[config.mk]
export PLATFORM = asap7
export DESIGN_NAME = shake_core_arbiter
export DESIGN_NICKNAME = d
export VERILOG_FILES = /design/src/rtl/shake_core_arbiter.sv
export SDC_FILE = /design/constraint.sdc
export NUM_CORES = 1
export LEC_CHECK = 0
export ABC_AREA = 0
export BUFFER_PORTS_ARGS = -buffer_cell BUFx2_ASAP7_75t_R
export CAP_MARGIN = 15
export CORE_ASPECT_RATIO = 1.75
export CORE_UTILIZATION = 54
export CORNER = TC
export CTS_BUF_LIST = BUFx2_ASAP7_75t_R
export CTS_CLUSTER_DIAMETER = 5
export DETAILED_ROUTE_END_ITERATION = 12
export PLACE_DENSITY = 0.91
export SLEW_MARGIN = 10
export SYNTH_ARGS = -nofsm -noshare
export SYNTH_HDL_FRONTEND = slang
export SYNTH_SLANG_ARGS = --single-unit
[constraint.sdc]
# times in ps, capacitances in fF
create_clock -name clk -period 265 [get_ports clk]
set_input_delay 13.25 -clock clk [delete_from_list [all_inputs] [get_ports clk]]
set_output_delay 13.25 -clock clk [all_outputs]
set_load 1 [all_outputs]
[src/rtl/shake_core_arbiter.sv]
// -----------------------------------------------------------------------------
// shake_core_arbiter
//
// Round-robin arbiter that shares one SHAKE256 hash core between NUM_REQ
// requesters. A winner is picked from the pending requests, the core gets a
// one-cycle start pulse, and the arbiter then waits for the core to finish.
// The owner receives a one-cycle done pulse, or an err pulse if the core
// overflowed or the watchdog expired. After that the core is released.
// When the watchdog expires, the core also receives a one-cycle abort pulse
// so that it soft-resets.
//
// Ports
//   clk             in   1        system clock, rising edge
//   reset_n         in   1        asynchronous, active-low reset
//   req             in   NUM_REQ  level request per requester, held until done/err
//   gnt             out  NUM_REQ  one-hot owner of the core, all-zero when free
//   core_start      out  1        one-cycle start pulse to the core
//   core_abort      out  1        one-cycle soft-reset pulse on watchdog expiry
//   core_done       in   1        core completion (first high cycle in WAIT counts)
//   core_overflow   in   1        core input-overflow flag, sampled with core_done
//   done            out  NUM_REQ  one-cycle completion pulse to the owner
//   err             out  NUM_REQ  one-cycle error pulse to the owner
//   busy            out  1        high whenever the FSM is not idle
//   debug_arb_state out  2        current FSM state
// -----------------------------------------------------------------------------
module shake_core_arbiter #(
    parameter int NUM_REQ        = 4,
    parameter int TIMEOUT_CYCLES = 4096
) (
    input  logic               clk,
    input  logic               reset_n,
    input  logic [NUM_REQ-1:0] req,
    output logic [NUM_REQ-1:0] gnt,
    output logic               core_start,
    output logic               core_abort,
    input  logic               core_done,
    input  logic               core_overflow,
    output logic [NUM_REQ-1:0] done,
    output logic [NUM_REQ-1:0] err,
    output logic               busy,
    output logic [1:0]         debug_arb_state
);

    localparam int PTR_W = (NUM_REQ > 1) ? $clog2(NUM_REQ) : 1;
    localparam int WD_W  = (TIMEOUT_CYCLES > 1) ? $clog2(TIMEOUT_CYCLES) : 1;

    localparam logic [PTR_W-1:0]   LAST_REQ = PTR_W'(NUM_REQ - 1);
    localparam logic [WD_W-1:0]    WD_LIMIT = WD_W'(TIMEOUT_CYCLES - 1);
    localparam logic [NUM_REQ-1:0] ONE_HOT0 = NUM_REQ'(1);

    typedef enum logic [1:0] {
        IDLE    = 2'd0,
        START   = 2'd1,
        WAIT    = 2'd2,
        RELEASE = 2'd3
    } arb_state_t;

    arb_state_t         state, state_next;
    logic [PTR_W-1:0]   ptr, ptr_next;
    logic [PTR_W-1:0]   owner, owner_next;
    logic [WD_W-1:0]    watchdog, watchdog_next;
    logic [NUM_REQ-1:0] gnt_next, done_next, err_next;
    logic               core_start_next, core_abort_next;

    logic               found;
    logic [PTR_W-1:0]   winner;

    // Round-robin search: the first pending request at or above ptr wins,
    // and the search wraps from NUM_REQ-1 back to 0.
    always_comb begin
        int               idx;
        logic [PTR_W-1:0] cand;
        found  = 1'b0;
        winner = '0;
        idx    = 0;
        cand   = '0;
        for (int i = 0; i < NUM_REQ; i++) begin
            idx = int'(ptr) + i;
            if (idx >= NUM_REQ) begin
                idx = idx - NUM_REQ;
            end
            cand = PTR_W'(idx);
            if (!found && req[cand]) begin
                found  = 1'b1;
                winner = cand;
            end
        end
    end

    // Next-state and output logic. The pulse outputs default to zero, so
    // each pulse lasts exactly one cycle. The grant holds its value unless a
    // state explicitly changes it.
    always_comb begin
        state_next      = state;
        ptr_next        = ptr;
        owner_next      = owner;
        watchdog_next   = watchdog;
        gnt_next        = gnt;
        done_next       = '0;
        err_next        = '0;
        core_start_next = 1'b0;
        core_abort_next = 1'b0;

        unique case (state)
            IDLE: begin
                if (found) begin
                    gnt_next        = ONE_HOT0 << winner;
                    owner_next      = winner;
                    core_start_next = 1'b1;
                    state_next      = START;
                end
            end
            START: begin
                // A core_done seen here cannot belong to this job, so it is ignored.
                watchdog_next = '0;
                state_next    = WAIT;
            end
            WAIT: begin
                // Completion takes priority over a watchdog expiry on the same cycle.
                if (core_done) begin
                    done_next[owner] = ~core_overflow;
                    err_next[owner]  = core_overflow;
                    state_next       = RELEASE;
                end else if (watchdog == WD_LIMIT) begin
                    err_next[owner] = 1'b1;
                    core_abort_next = 1'b1;
                    state_next      = RELEASE;
                end else begin
                    watchdog_next = watchdog + WD_W'(1);
                end
            end
            RELEASE: begin
                gnt_next   = '0;
                ptr_next   = (owner == LAST_REQ) ? '0 : owner + PTR_W'(1);
                state_next = IDLE;
            end
            default: begin
                state_next = IDLE;
            end
        endcase
    end

    // State and output registers. A reset in the middle of a job discards the
    // job silently.
    always_ff @(posedge clk or negedge reset_n) begin
        if (!reset_n) begin
            state      <= IDLE;
            ptr        <= '0;
            owner      <= '0;
            watchdog   <= '0;
            gnt        <= '0;
            done       <= '0;
            err        <= '0;
            core_start <= 1'b0;
            core_abort <= 1'b0;
        end else begin
            state      <= state_next;
            ptr        <= ptr_next;
            owner      <= owner_next;
            watchdog   <= watchdog_next;
            gnt        <= gnt_next;
            done       <= done_next;
            err        <= err_next;
            core_start <= core_start_next;
            core_abort <= core_abort_next;
        end
    end

    assign busy            = (state != IDLE);
    assign debug_arb_state = state;

endmodule
---- Word level (Yosys, flattened, before mapping) ----
Cells that the tools add are included.
storage, ports and cells
  register bits ........................... 32
  latch bits .............................. 0
  bits in writable memories ............... 0
  bits in read-only memories .............. 0
  bits of input ports ..................... 8
  memories kept ........................... 0
operators by class
  add/sub/neg operators ................... 9
  multiply operators ...................... 0
  div/mod/pow operators ................... 0
  magnitude comparators ................... 10
  eq/ne operators ......................... 9
  shift-type cells ........................ 1
  muxes and demuxes ....................... 42
  bitwise logic cells ..................... 3
  reduce and logical (&&, ||, !) cells .... 15
operator list
  operator                                              number
  2-to-1 mux 12 bit                                     2
  2-to-1 mux 2 bit                                      12
  2-to-1 mux 4 bit                                      6
  case mux 12 bit (2 select lines)                      1
  < comparator 2 x 3 -> 1 bit (second input constant)   5
  2-to-1 mux 1 bit                                      14
  adder 12 x 1 -> 12 bit (second input constant)        1
  == test 12 bit (second input constant)                1
  >= comparator 3 bit (second input constant)           3
  bitwise AND 4 bit                                     2
  binary-select mux 1 bit (select 2 bit)                4
  case mux 2 bit (4 select lines)                       1
  case mux 4 bit (2 select lines)                       1
  subtractor 2 x 1 -> 2 bit (second input constant)     4
  adder 2 x 2 -> 3 bit (second input constant)          2
  == test 2 bit (second input constant)                 3
  != test 2 bit (second input constant)                 3
  AND reduction 2 bit                                   3
  nonzero test 2 bit                                    3
  logical AND 1 bit                                     4
  left shift 1 x 2 -> 4 bit (first input constant)      1
  adder 2 x 1 -> 3 bit (second input constant)          1
  >= comparator 2 x 3 -> 1 bit (second input constant)  1
  logical NOT 1 bit                                     3
  8 further kinds                                       8

---- Depth between registers and ports, before layout ----
Gate-level depths: netlist of run 1.
  depth in word-level cells ............... 17
  depth in mapped cells ................... 6
  gate-level depth less buffers ........... 5

---- Least setup slack after synthesis of run 1 ----
Ideal clock, no wire load.
  kind .................................... reg2reg
  start ................................... register watchdog[1]
  end ..................................... register err[2]
  library setup time ...................... 19.7 ps
  data arrival time ....................... 282.7 ps
  slack ................................... -37.5 ps
  stages on the path, launching flop included .. 6
  buffers on the path ..................... 0
  period minus slack after synthesis ...... 302.5 ps
  cell sequence ........................... DFFASRHQNx1 > OR4x2 > OR5x1 > OR4x2 > NAND2x2 > AND3x2
on the way
  cells in the longest elaborated chain, start to end .. 4
RTL lines
  element                   RTL line  RTL
  start: declaration        61        logic [WD_W-1:0] watchdog, watchdog_next;
  start signal: assignment  160       watchdog <= watchdog_next;
  == test 12 bit            124       end else if (watchdog == WD_LIMIT) begin
  2-to-1 mux 4 bit          124
  2-to-1 mux 4 bit          120       if (core_done) begin
  2-to-1 mux 4 bit          104       unique case (state)
  via err_next[2]           62        logic [NUM_REQ-1:0] gnt_next, done_next, err_next;
  end signal: assignment    163       err <= err_next;
  end: declaration          39        output logic [NUM_REQ-1:0] err,
The timed path passes the listed nets, and every way through them passes these cells.
A chain may end at the register's enable or synchronous reset.

---- Worst setup path after layout of run 1 ----
  start ................................... register watchdog[3]
  end ..................................... register err[2]
The elaborated chain is that of the path after synthesis.

==> impl_metrics.json, run 1 <==
{
  "drc": 0,
  "crit_arrival_ps": 333,
  "tns_ps": -288,
  "ant_nets": 0,
  "final_common_cell": "INVx1",
  "swShare_pct": 42.8,
  "die-area_um2": 77.9,
  "clock_sinks": 32,
  "cp_common_cell": "OR4x2",
  "final_area_um2": 31.7,
  "rsz0062_at_grt": "true",
  "synth_top_flop_cell": "DFFASRHQNx1",
  "cts_htree_levels": 2,
  "place_area_um2": 30.4,
  "vias_per_cell": 5.64,
  "crit_chain": "OR4x2, OR5x1, OR4x2, NAND2x2, AND3x2",
  "grt.m4_usage_pct": 2.22,
  "drt-initial-drc-count": 60,
  "fp.dieW_um": 7.12,
  "worstReg2RegEnd": "err[2]",
  "grtUsagem2_pct": 12.2,
  "hold_class": "in -> reg",
  "port_buffers": 24,
  "setup_ws_ps": -31.4,
  "drive_above_1_share_pct": 33.2,
  "p_clk_share_pct": 15.0,
  "drtPass1Iterations": 4,
  "rr_startpoint": "watchdog[3]",
  "hold_path_depth": 4,
  "worstPathBufferInverterCount": 0,
  "drv_slew": 0,
  "cts_buffers": 5,
  "track_usage_pct": 7.44,
  "final_util_pct": 72.3,
  "startpoint_type": "flop",
  "drv_cap": 0,
  "vias": 1823,
  "fillers": 205,
  "skew_ps": 5.19,
  "crit_type": "reg -> reg",
  "yosys_warnings": 1,
  "grt_max_degree": 33,
  "syn_inst": 179,
  "status": "finished with violations",
  "cp.required_ps": 301,
  "slowest_delay_ps": 67,
  "whs_ps": 5.14,
  "pwr-share-comb_pct": 50.1,
  "die_h_um": 11.0,
  "fmax_ghz": 3.37,
  "row_count": 32,
  "worst_pin_slew_ps": 140,
  "worstSkewPairLatency_ps": 53,
  "wl_per_cell_um": 1.42,
  "synth.largest_area_cell": "DFFASRHQNx1",
  "ys_seq_area_share_pct": 49.0,
  "p_per_area_nw_per_um2": 16000,
  "setup_violations": 16,
  "seqPwrFrac_pct": 34.9,
  "final_cell_mix": "39 x INVx1, 33 x BUFx2, 32 x DFFASRHQNx1, 32 x TIEHIx1, 19 x BUFx3",
  "grt_pass1_wl_um": 743,
  "io_pins": 25,
  "violations": "setup timing",
  "r2r_cells": 5,
  "clkTransAtPathRegs_ps": 33,
  "cpLargestDelayFamily": "simple AND/OR/NAND/NOR gates",
  "fp.coreArea_um2": 43.9,
  "fin_crit_ps": 296,
  "max_slew_margin_pct": 56.3,
  "ys_ff_latch": 32,
  "worstHoldEndpoint": "done[2]",
  "nets": 266,
  "yosysUniqueCellTypes": 29,
  "hp-start": "core_overflow",
  "p_switching_mw": 0.217,
  "grt_pass1_vias": 1756,
  "start_util_pct": 56.4,
  "reg2reg_slack_ps": -31,
  "end_kind": "flop",
  "drt_wl_total_um": 459,
  "syn-cell-area_um2": 24.7,
  "synth_top_area_share_pct": 49.0,
  "grt.busiest_layer": "M3",
  "gp_congestion": 0.563,
  "synth_area_leaders": "DFFASRHQNx1 49%, INVx1 7.1%, AND3x1 5.7%",
  "antenna_cells": 0,
  "hold_viol": 0,
  "grt_overflow": 0,
  "cts_buffer_depth": 2,
  "area_growth_pct": 28.1,
  "p_int_mw": 0.290,
  "p_leak_nw": 22.3,
  "vdd.ir_drop.worst_uv": 4240,
  "fin_crit_sh_pct": 112,
  "crit_fanout": 4,
  "synthArstFlopShare_pct": 100,
  "place_hpwl_um": 353,
  "cts.root.buffer_cell": "BUFx2",
  "avgSynthCellArea_um2": 0.138,
  "use_m3_pct": 17.7,
  "critPathSlowestCell": "DFFASRHQNx1",
  "cts_tree": "built"
}
==> cells by family (layout without fill, tap and decap cells) <==
group | count (synthesis) | after routing | share of synthesized area, %
AO/OA/AOI/OAI | 40 | 40 | 18.0
other | 1 | 32 | 0.177
AND/OR/NAND/NOR | 59 | 59 | 22.3
XOR/XNOR | 1 | 1 | 0.648
flip-flops | 32 | 32 | 49.0
buffers and inverters | 46 | 95 | 9.78
==> synthesized netlist by cell type, drive strengths merged (2+ instances only) <==
| cell type | instances |
|---|---|
| INV | 40 |
| OAI21 | 3 |
| AOI21 | 2 |
| AO21 | 12 |
| AO22 | 3 |
| NOR2 | 6 |
| DFFASRHQN | 32 |
| AND2 | 5 |
| BUF | 6 |
| AO221 | 6 |
| OA21 | 7 |
| NAND2 | 13 |
| OA211 | 6 |
| OR4 | 5 |
| AND3 | 19 |
| OR3 | 6 |
==> worst max path at each step <==
stage | from | to | depth (start not counted)
detailed placement | watchdog[3] | err[0] | 5
global placement | watchdog[3] | err[2] | 5
CTS | watchdog[3] | err[2] | 5
floorplan | watchdog[1] | err[2] | 5
finish | watchdog[3] | err[2] | 5
global route | watchdog[3] | err[1] | 5
==> state kept, by name, summed over array words and instances (netlist names) <==
signal	flops
core_start	1
owner	2
done	4
debug_arb_state	2
core_abort	1
err	4
gnt	4
watchdog	12
ptr	2
==> layout make-up <==
class	instances	area (um2)	share of cell area, %
clock inverters	3	0.219	0.690
flip-flops and latches	32	12.1	38.3
tie cells	32	1.40	4.42
repair buffers	47	3.70	11.7
inverters	40	1.76	5.57
multi-input cells	100	10.2	32.3
clock buffers	5	0.365	1.15
well taps	64	1.87	5.89
==> power groups by stage <==
| stage | Combinational [mW] | Sequential (mW) | Clock (mW) |
|---|---|---|---|
| 6_report | 0.254 | 0.177 | 0.0762 |
| 5_1_grt | 0.263 | 0.179 | 0.0797 |
| 3_3_place_gp | 0.233 | 0.179 | 0 |
| 3_5_place_dp | 0.237 | 0.180 | 0 |
| 4_1_cts | 0.250 | 0.176 | 0.0763 |
| 2_1_floorplan | 0.199 | 0.166 | 0 |
==> repair_timing <==
| action | in CTS | in global routing |
|---|---|---|
| setup buffers | 2 | 1 |
| hold buffers | 3 | 1 |
| hold endpoints to repair | 34 | 1 |
| setup endpoints to repair | 15 | 16 |
| cloned | 0 | 0 |
| pin swaps | 5 | 3 |
| resized for setup | 5 | 0 |
==> worst min-delay path, delay by kind of cell <==
family        cells  cell delay (ps)
buf+inv           2               21
simple gates      2               43
==> metrics by stage <==
stage	total power, mW	setup WS [ps]	instances
after floorplan	0.365	-35.6	210
after global placement	0.412	-20.6	308
after detailed placement	0.416	-25.5	308
after CTS	0.502	-29.4	321
after global routing	0.522	-34.8	323
final	0.507	-31.4	323
==> layer usage <==
layer	vias to the layer above	wire [um]
M7	-	0
M6	0	0
M5	0	17
M4	19	39
M3	105	271
M2	978	131
M1	721	-
Power figures use the tool's default switching activity.
==> run 2, diff against run 1 <==
--- a/config.mk
+++ b/config.mk
@@ -15,6 +15,7 @@
 export CTS_CLUSTER_DIAMETER = 5
 export DETAILED_ROUTE_END_ITERATION = 12
 export PLACE_DENSITY = 0.91
+export REMOVE_ABC_BUFFERS = 1
 export SLEW_MARGIN = 10
 export SYNTH_ARGS = -nofsm -noshare
 export SYNTH_HDL_FRONTEND = slang
==> constraint.sdc (replaced) <==
# times in ps, capacitances in fF
create_clock -name clk -period 260 [get_ports clk]
set_input_delay 13 -clock clk [delete_from_list [all_inputs] [get_ports clk]]
set_output_delay 13 -clock clk [all_outputs]
set_load 1 [all_outputs]
==> run 2 against run 1 <==
The run still ends with setup timing unresolved. Maximum frequency grew 0.30%. Global-route usage is essentially flat. Cell count grew 0.62%. Power grew 1.4%. Clock power shrank 2%. Sequential cell count is the same. Combinational power grew 2%. Sequential share of layout area shrank 0.19 points. Via count grew 3.4%. Sequential power is essentially flat.
==> impl_metrics.json, run 2 (same netlist as run 1, synthesis figures left out) <==
{
  "p_total_mw": 0.514,
  "cts_htree_levels": 2,
  "crit_arrival_ps": 329,
  "drv_slew": 0,
  "vdd.ir_drop.worst_uv": 4890,
  "crit_type": "reg -> reg",
  "track_usage_pct": 7.45,
  "worstSkewPairLatency_ps": 53,
  "fp.dieW_um": 7.12,
  "hp-start": "core_done",
  "drtPass1Iterations": 4,
  "drv_cap": 0,
  "highest_layer": "M5",
  "route.m4.wl_um": 45,
  "gp_congestion": 0.578,
  "final_util_pct": 72.6,
  "grt_pass1_vias": 1751,
  "cts_tree": "built",
  "area_growth_pct": 28.8,
  "fp.coreArea_um2": 43.9,
  "cp.required_ps": 294,
  "vias_per_cell": 5.80,
  "drc": 0,
  "row_count": 32,
  "fin_crit_ps": 296,
  "rr_startpoint": "watchdog[0]",
  "worst_pin_slew_ps": 112,
  "rsz0062_at_grt": "true",
  "p_leak_nw": 22.5,
  "ant_nets": 0,
  "reg2reg_slack_ps": -36,
  "grt_overflow": 0,
  "port_buffers": 24,
  "setup_ws_ps": -35.5,
  "regMostFlops": "watchdog",
  "fin_crit_sh_pct": 114,
  "largest_reg_flops": 12,
  "wl_m3_um": 271,
  "drive_above_1_share_pct": 33.0,
  "crit_fanout": 4,
  "fillers": 204,
  "skew_ps": 5.76,
  "die-area_um2": 77.9,
  "clkTransAtPathRegs_ps": 33,
  "vias": 1885,
  "antenna_cells": 0,
  "die_h_um": 11.0,
  "start_util_pct": 56.4,
  "startpoint": "watchdog[0]",
  "final_common_cell": "INVx1",
  "hold_class": "in -> reg",
  "violations": "setup timing",
  "final_cell_mix": "40 x INVx1, 35 x BUFx2, 32 x DFFASRHQNx1, 32 x TIEHIx1, 17 x BUFx3",
  "fmax_ghz": 3.38,
  "hold_viol": 0,
  "startpoint_type": "flop",
  "p_per_area_nw_per_um2": 16100,
  "nets": 268,
  "place_hpwl_um": 345,
  "max_slew_margin_pct": 65.1,
  "whs_ps": 2.77,
  "cts.root.buffer_cell": "BUFx2",
  "cts_buffer_depth": 2,
  "drt_wl_total_um": 465,
  "setup_violations": 18,
  "cts_buffers": 5,
  "wl_m2_um": 130,
  "clock_sinks": 32,
  "wl_per_cell_um": 1.43,
  "tns_ps": -396,
  "drt-initial-drc-count": 35,
  "grt_pass1_wl_um": 735,
  "end_kind": "flop",
  "status": "finished with violations",
  "grt_max_degree": 26,
  "io_pins": 25
}
## run 2: cell types whose count changed in the layout (fill, tap and decap cells not counted), sizes merged
| cell | change |
|---|---|
| BUF | +1 |
| OA21 | +1 |
## run 2: stage by stage
step	cells	setup WS, ps	cell area (um2)
after floorplan	204	-43.8	25.4
after global placement	307	-24.7	30.4
after detailed placement	307	-30.0	30.4
after CTS	323	-32.6	31.7
after global routing	325	-39.7	31.9
final	325	-35.5	31.9
## run 2: per-layer routing
metal / vias up / track usage, %
M4: 27 / 2.86
M1: 727 / -
M7: - / 0
M6: 0 / 0
M5: 0 / 3.13
M2: 992 / 12.6
M3: 139 / 17.2
## run 2: worst max-delay path, stage by stage, from the launching register on
cell         delay (ps)
DFFASRHQNx1          68
OR4x2                51
OR5x1                57
OR4x2                53
NAND2x2              17
AND3x2               29
## run 2: area by class of cell
cell class / instances / area [um2] / share of cell area [%]
Inverter: 40 / 1.75 / 5.49
Clock buffer: 5 / 0.365 / 1.14
Clock inverter: 3 / 0.190 / 0.595
Multi-Input combinational cell: 101 / 10.3 / 32.4
Sequential cell: 32 / 12.1 / 38.1
Tie cell: 32 / 1.40 / 4.39
Timing Repair Buffer: 48 / 3.82 / 12.0
Tap cell: 64 / 1.87 / 5.86
## run 2: power breakdown
| part | internal [mW] | leakage [nW] | total [mW] | switching (mW) |
|---|---|---|---|---|
| combinational | 0.126 | 17.1 | 0.260 | 0.133 |
| sequential | 0.146 | 4.84 | 0.180 | 0.0335 |
| clock | 0.0231 | 0.520 | 0.0745 | 0.0513 |
## run 2: timing repair
| item | 4_1_cts | 5_1_grt |
|---|---|---|
| resized for setup | 4 | 0 |
| pin swaps | 12 | 4 |
| gates cloned | 1 | 0 |
| hold endpoints to repair | 33 | 1 |
| hold buffers | 5 | 1 |
| setup buffers | 2 | 1 |
| endpoints found under the setup margin | 17 | 18 |
## run 2: path summary, 6_finish.rpt
check,cells after the start,endpoint
min in group asynchronous,5,watchdog[3]
max reg2reg,5,err[2]
max in group asynchronous,6,watchdog[9]
max,5,err[2]
min reg2reg,2,gnt[0]
min,4,core_abort
==> run 3, diff against run 2 <==
--- a/config.mk
+++ b/config.mk
@@ -16,6 +16,8 @@
 export DETAILED_ROUTE_END_ITERATION = 12
 export PLACE_DENSITY = 0.91
 export REMOVE_ABC_BUFFERS = 1
+export SETUP_SLACK_MARGIN = 40.0
+export SKIP_CTS_REPAIR_TIMING = 1
 export SLEW_MARGIN = 10
 export SYNTH_ARGS = -nofsm -noshare
 export SYNTH_HDL_FRONTEND = slang
==> run 3 against run 2 <==
The flow still finishes with violations (setup timing). Sequential cell count unchanged. Die area is the same. Global-route usage decreased by 0.42 points. Sequential share of layout area decreased by 0.90 points. First-iteration DRC count grew to 2.7 times the previous value. Non-clock buffer count grew 5. Maximum frequency fell by 0.76%. Critical endpoint unchanged. Largest cell class unchanged. Largest power group unchanged.
==> impl_metrics.json, run 3 (same netlist as run 1, synthesis figures left out) <==
{
  "vias_per_cell": 5.77,
  "setup_ws_ps": -37.8,
  "rr_startpoint": "watchdog[0]",
  "wl_m2_um": 135,
  "track_usage_pct": 7.02,
  "drt-initial-drc-count": 96,
  "ant_nets": 0,
  "clkTransAtPathRegs_ps": 33,
  "wl_per_cell_um": 1.45,
  "fin_crit_ps": 298,
  "nets": 273,
  "start_util_pct": 56.4,
  "stdcell_count": 330,
  "drtPass1Iterations": 4,
  "io_pins": 25,
  "clock_sinks": 32,
  "crit_type": "reg -> reg",
  "worstReg2RegEnd": "err[2]",
  "whs_ps": 0.197,
  "row_count": 32,
  "drive_above_1_share_pct": 35.7,
  "setup_violations": 18,
  "vdd.ir_drop.worst_uv": 5460,
  "final_util_pct": 74.4,
  "crit_fanout": 4,
  "regMostFlops": "watchdog",
  "die_h_um": 11.0,
  "die-area_um2": 77.9,
  "worstSkewPairLatency_ps": 52,
  "final_area_um2": 32.6,
  "grt_pass1_wl_um": 695,
  "port_buffers": 24,
  "violations": "setup timing",
  "dp_cells": 307,
  "grt_pass1_vias": 1724,
  "area_growth_pct": 31.9,
  "drv_slew": 0,
  "hold_class": "in -> async",
  "r2r_cells": 5,
  "final_common_cell": "INVx1",
  "place_area_um2": 30.4,
  "cp.required_ps": 293,
  "crit_arrival_ps": 331,
  "final_cell_mix": "39 x INVx1, 34 x BUFx2, 32 x DFFASRHQNx1, 32 x TIEHIx1, 22 x BUFx3",
  "cts.root.buffer_cell": "BUFx2",
  "vias": 1903,
  "route.m4.wl_um": 44,
  "end_kind": "flop",
  "wl_m3_um": 282,
  "max_slew_margin_pct": 64.1,
  "rsz0062_at_grt": "true",
  "largest_reg_flops": 12,
  "fmax_ghz": 3.36,
  "grt_max_degree": 33,
  "worst_pin_slew_ps": 115,
  "cts_buffer_depth": 2,
  "antenna_cells": 0,
  "fp.dieW_um": 7.12,
  "grt_overflow": 0,
  "drv_cap": 0,
  "drc": 0,
  "fin_crit_sh_pct": 115,
  "skew_ps": 5.86,
  "drt_wl_total_um": 479,
  "place_hpwl_um": 345,
  "cts_buffers": 5,
  "status": "finished with violations",
  "fp.coreArea_um2": 43.9,
  "cts_htree_levels": 2,
  "gp_congestion": 0.578,
  "startpoint_type": "flop",
  "p_leak_nw": 23.5,
  "reg2reg_slack_ps": -38,
  "fillers": 179,
  "hold_viol": 0,
  "place_ws_ps": -30.0,
  "cts_tree": "built",
  "p_per_area_nw_per_um2": 16700
}
run 3: critical path: stages (launching register included):
cell and delay (ps):
DFFASRHQNx1 66, OR4x2 49, OR5x1 61, OR4x2 56, NAND2x2 18, AND3x2 29
run 3: per-stage QoR:
step	setup TNS, ps	total power [mW]
2_1_floorplan	-471	0.349
3_3_place_gp	-214	0.423
3_5_place_dp	-269	0.426
4_1_cts	-360	0.497
5_1_grt	-463	0.560
6_report	-393	0.544
run 3: area by class of cell:
type	count	area, um2	share of cell area, %
Clock buffer	5	0.365	1.12
Clock inverter	3	0.190	0.581
Inverter	40	1.76	5.41
Multi-Input combinational cell	101	10.6	32.4
Sequential cell	32	12.1	37.2
Tap cell	64	1.87	5.72
Tie cell	32	1.40	4.29
Timing Repair Buffer	53	4.33	13.3
run 3: worst max path at each step:
stage	start	end	slack (ps)
global placement	watchdog[1]	err[2]	-25
global route	watchdog[0]	err[1]	-42
CTS	watchdog[1]	err[1]	-36
finish	watchdog[0]	err[2]	-38
floorplan	watchdog[1]	err[0]	-44
detailed placement	watchdog[1]	err[0]	-30
run 3: per-layer routing:
layer / vias to the layer above / part of all wire [%] / GRT usage [%]
M1: 737 / - / -
M2: 1025 / 28 / 11.5
M3: 113 / 59 / 16.2
M4: 28 / 9.2 / 2.81
M5: 0 / 3.5 / 3.13
M6: 0 / 0 / 0
M7: - / 0 / 0
run 3: power by group:
group,leakage [nW],switching [mW],internal (mW)
logic,18.1,0.146,0.148
registers,4.84,0.0294,0.146
clock network,0.520,0.0512,0.0231
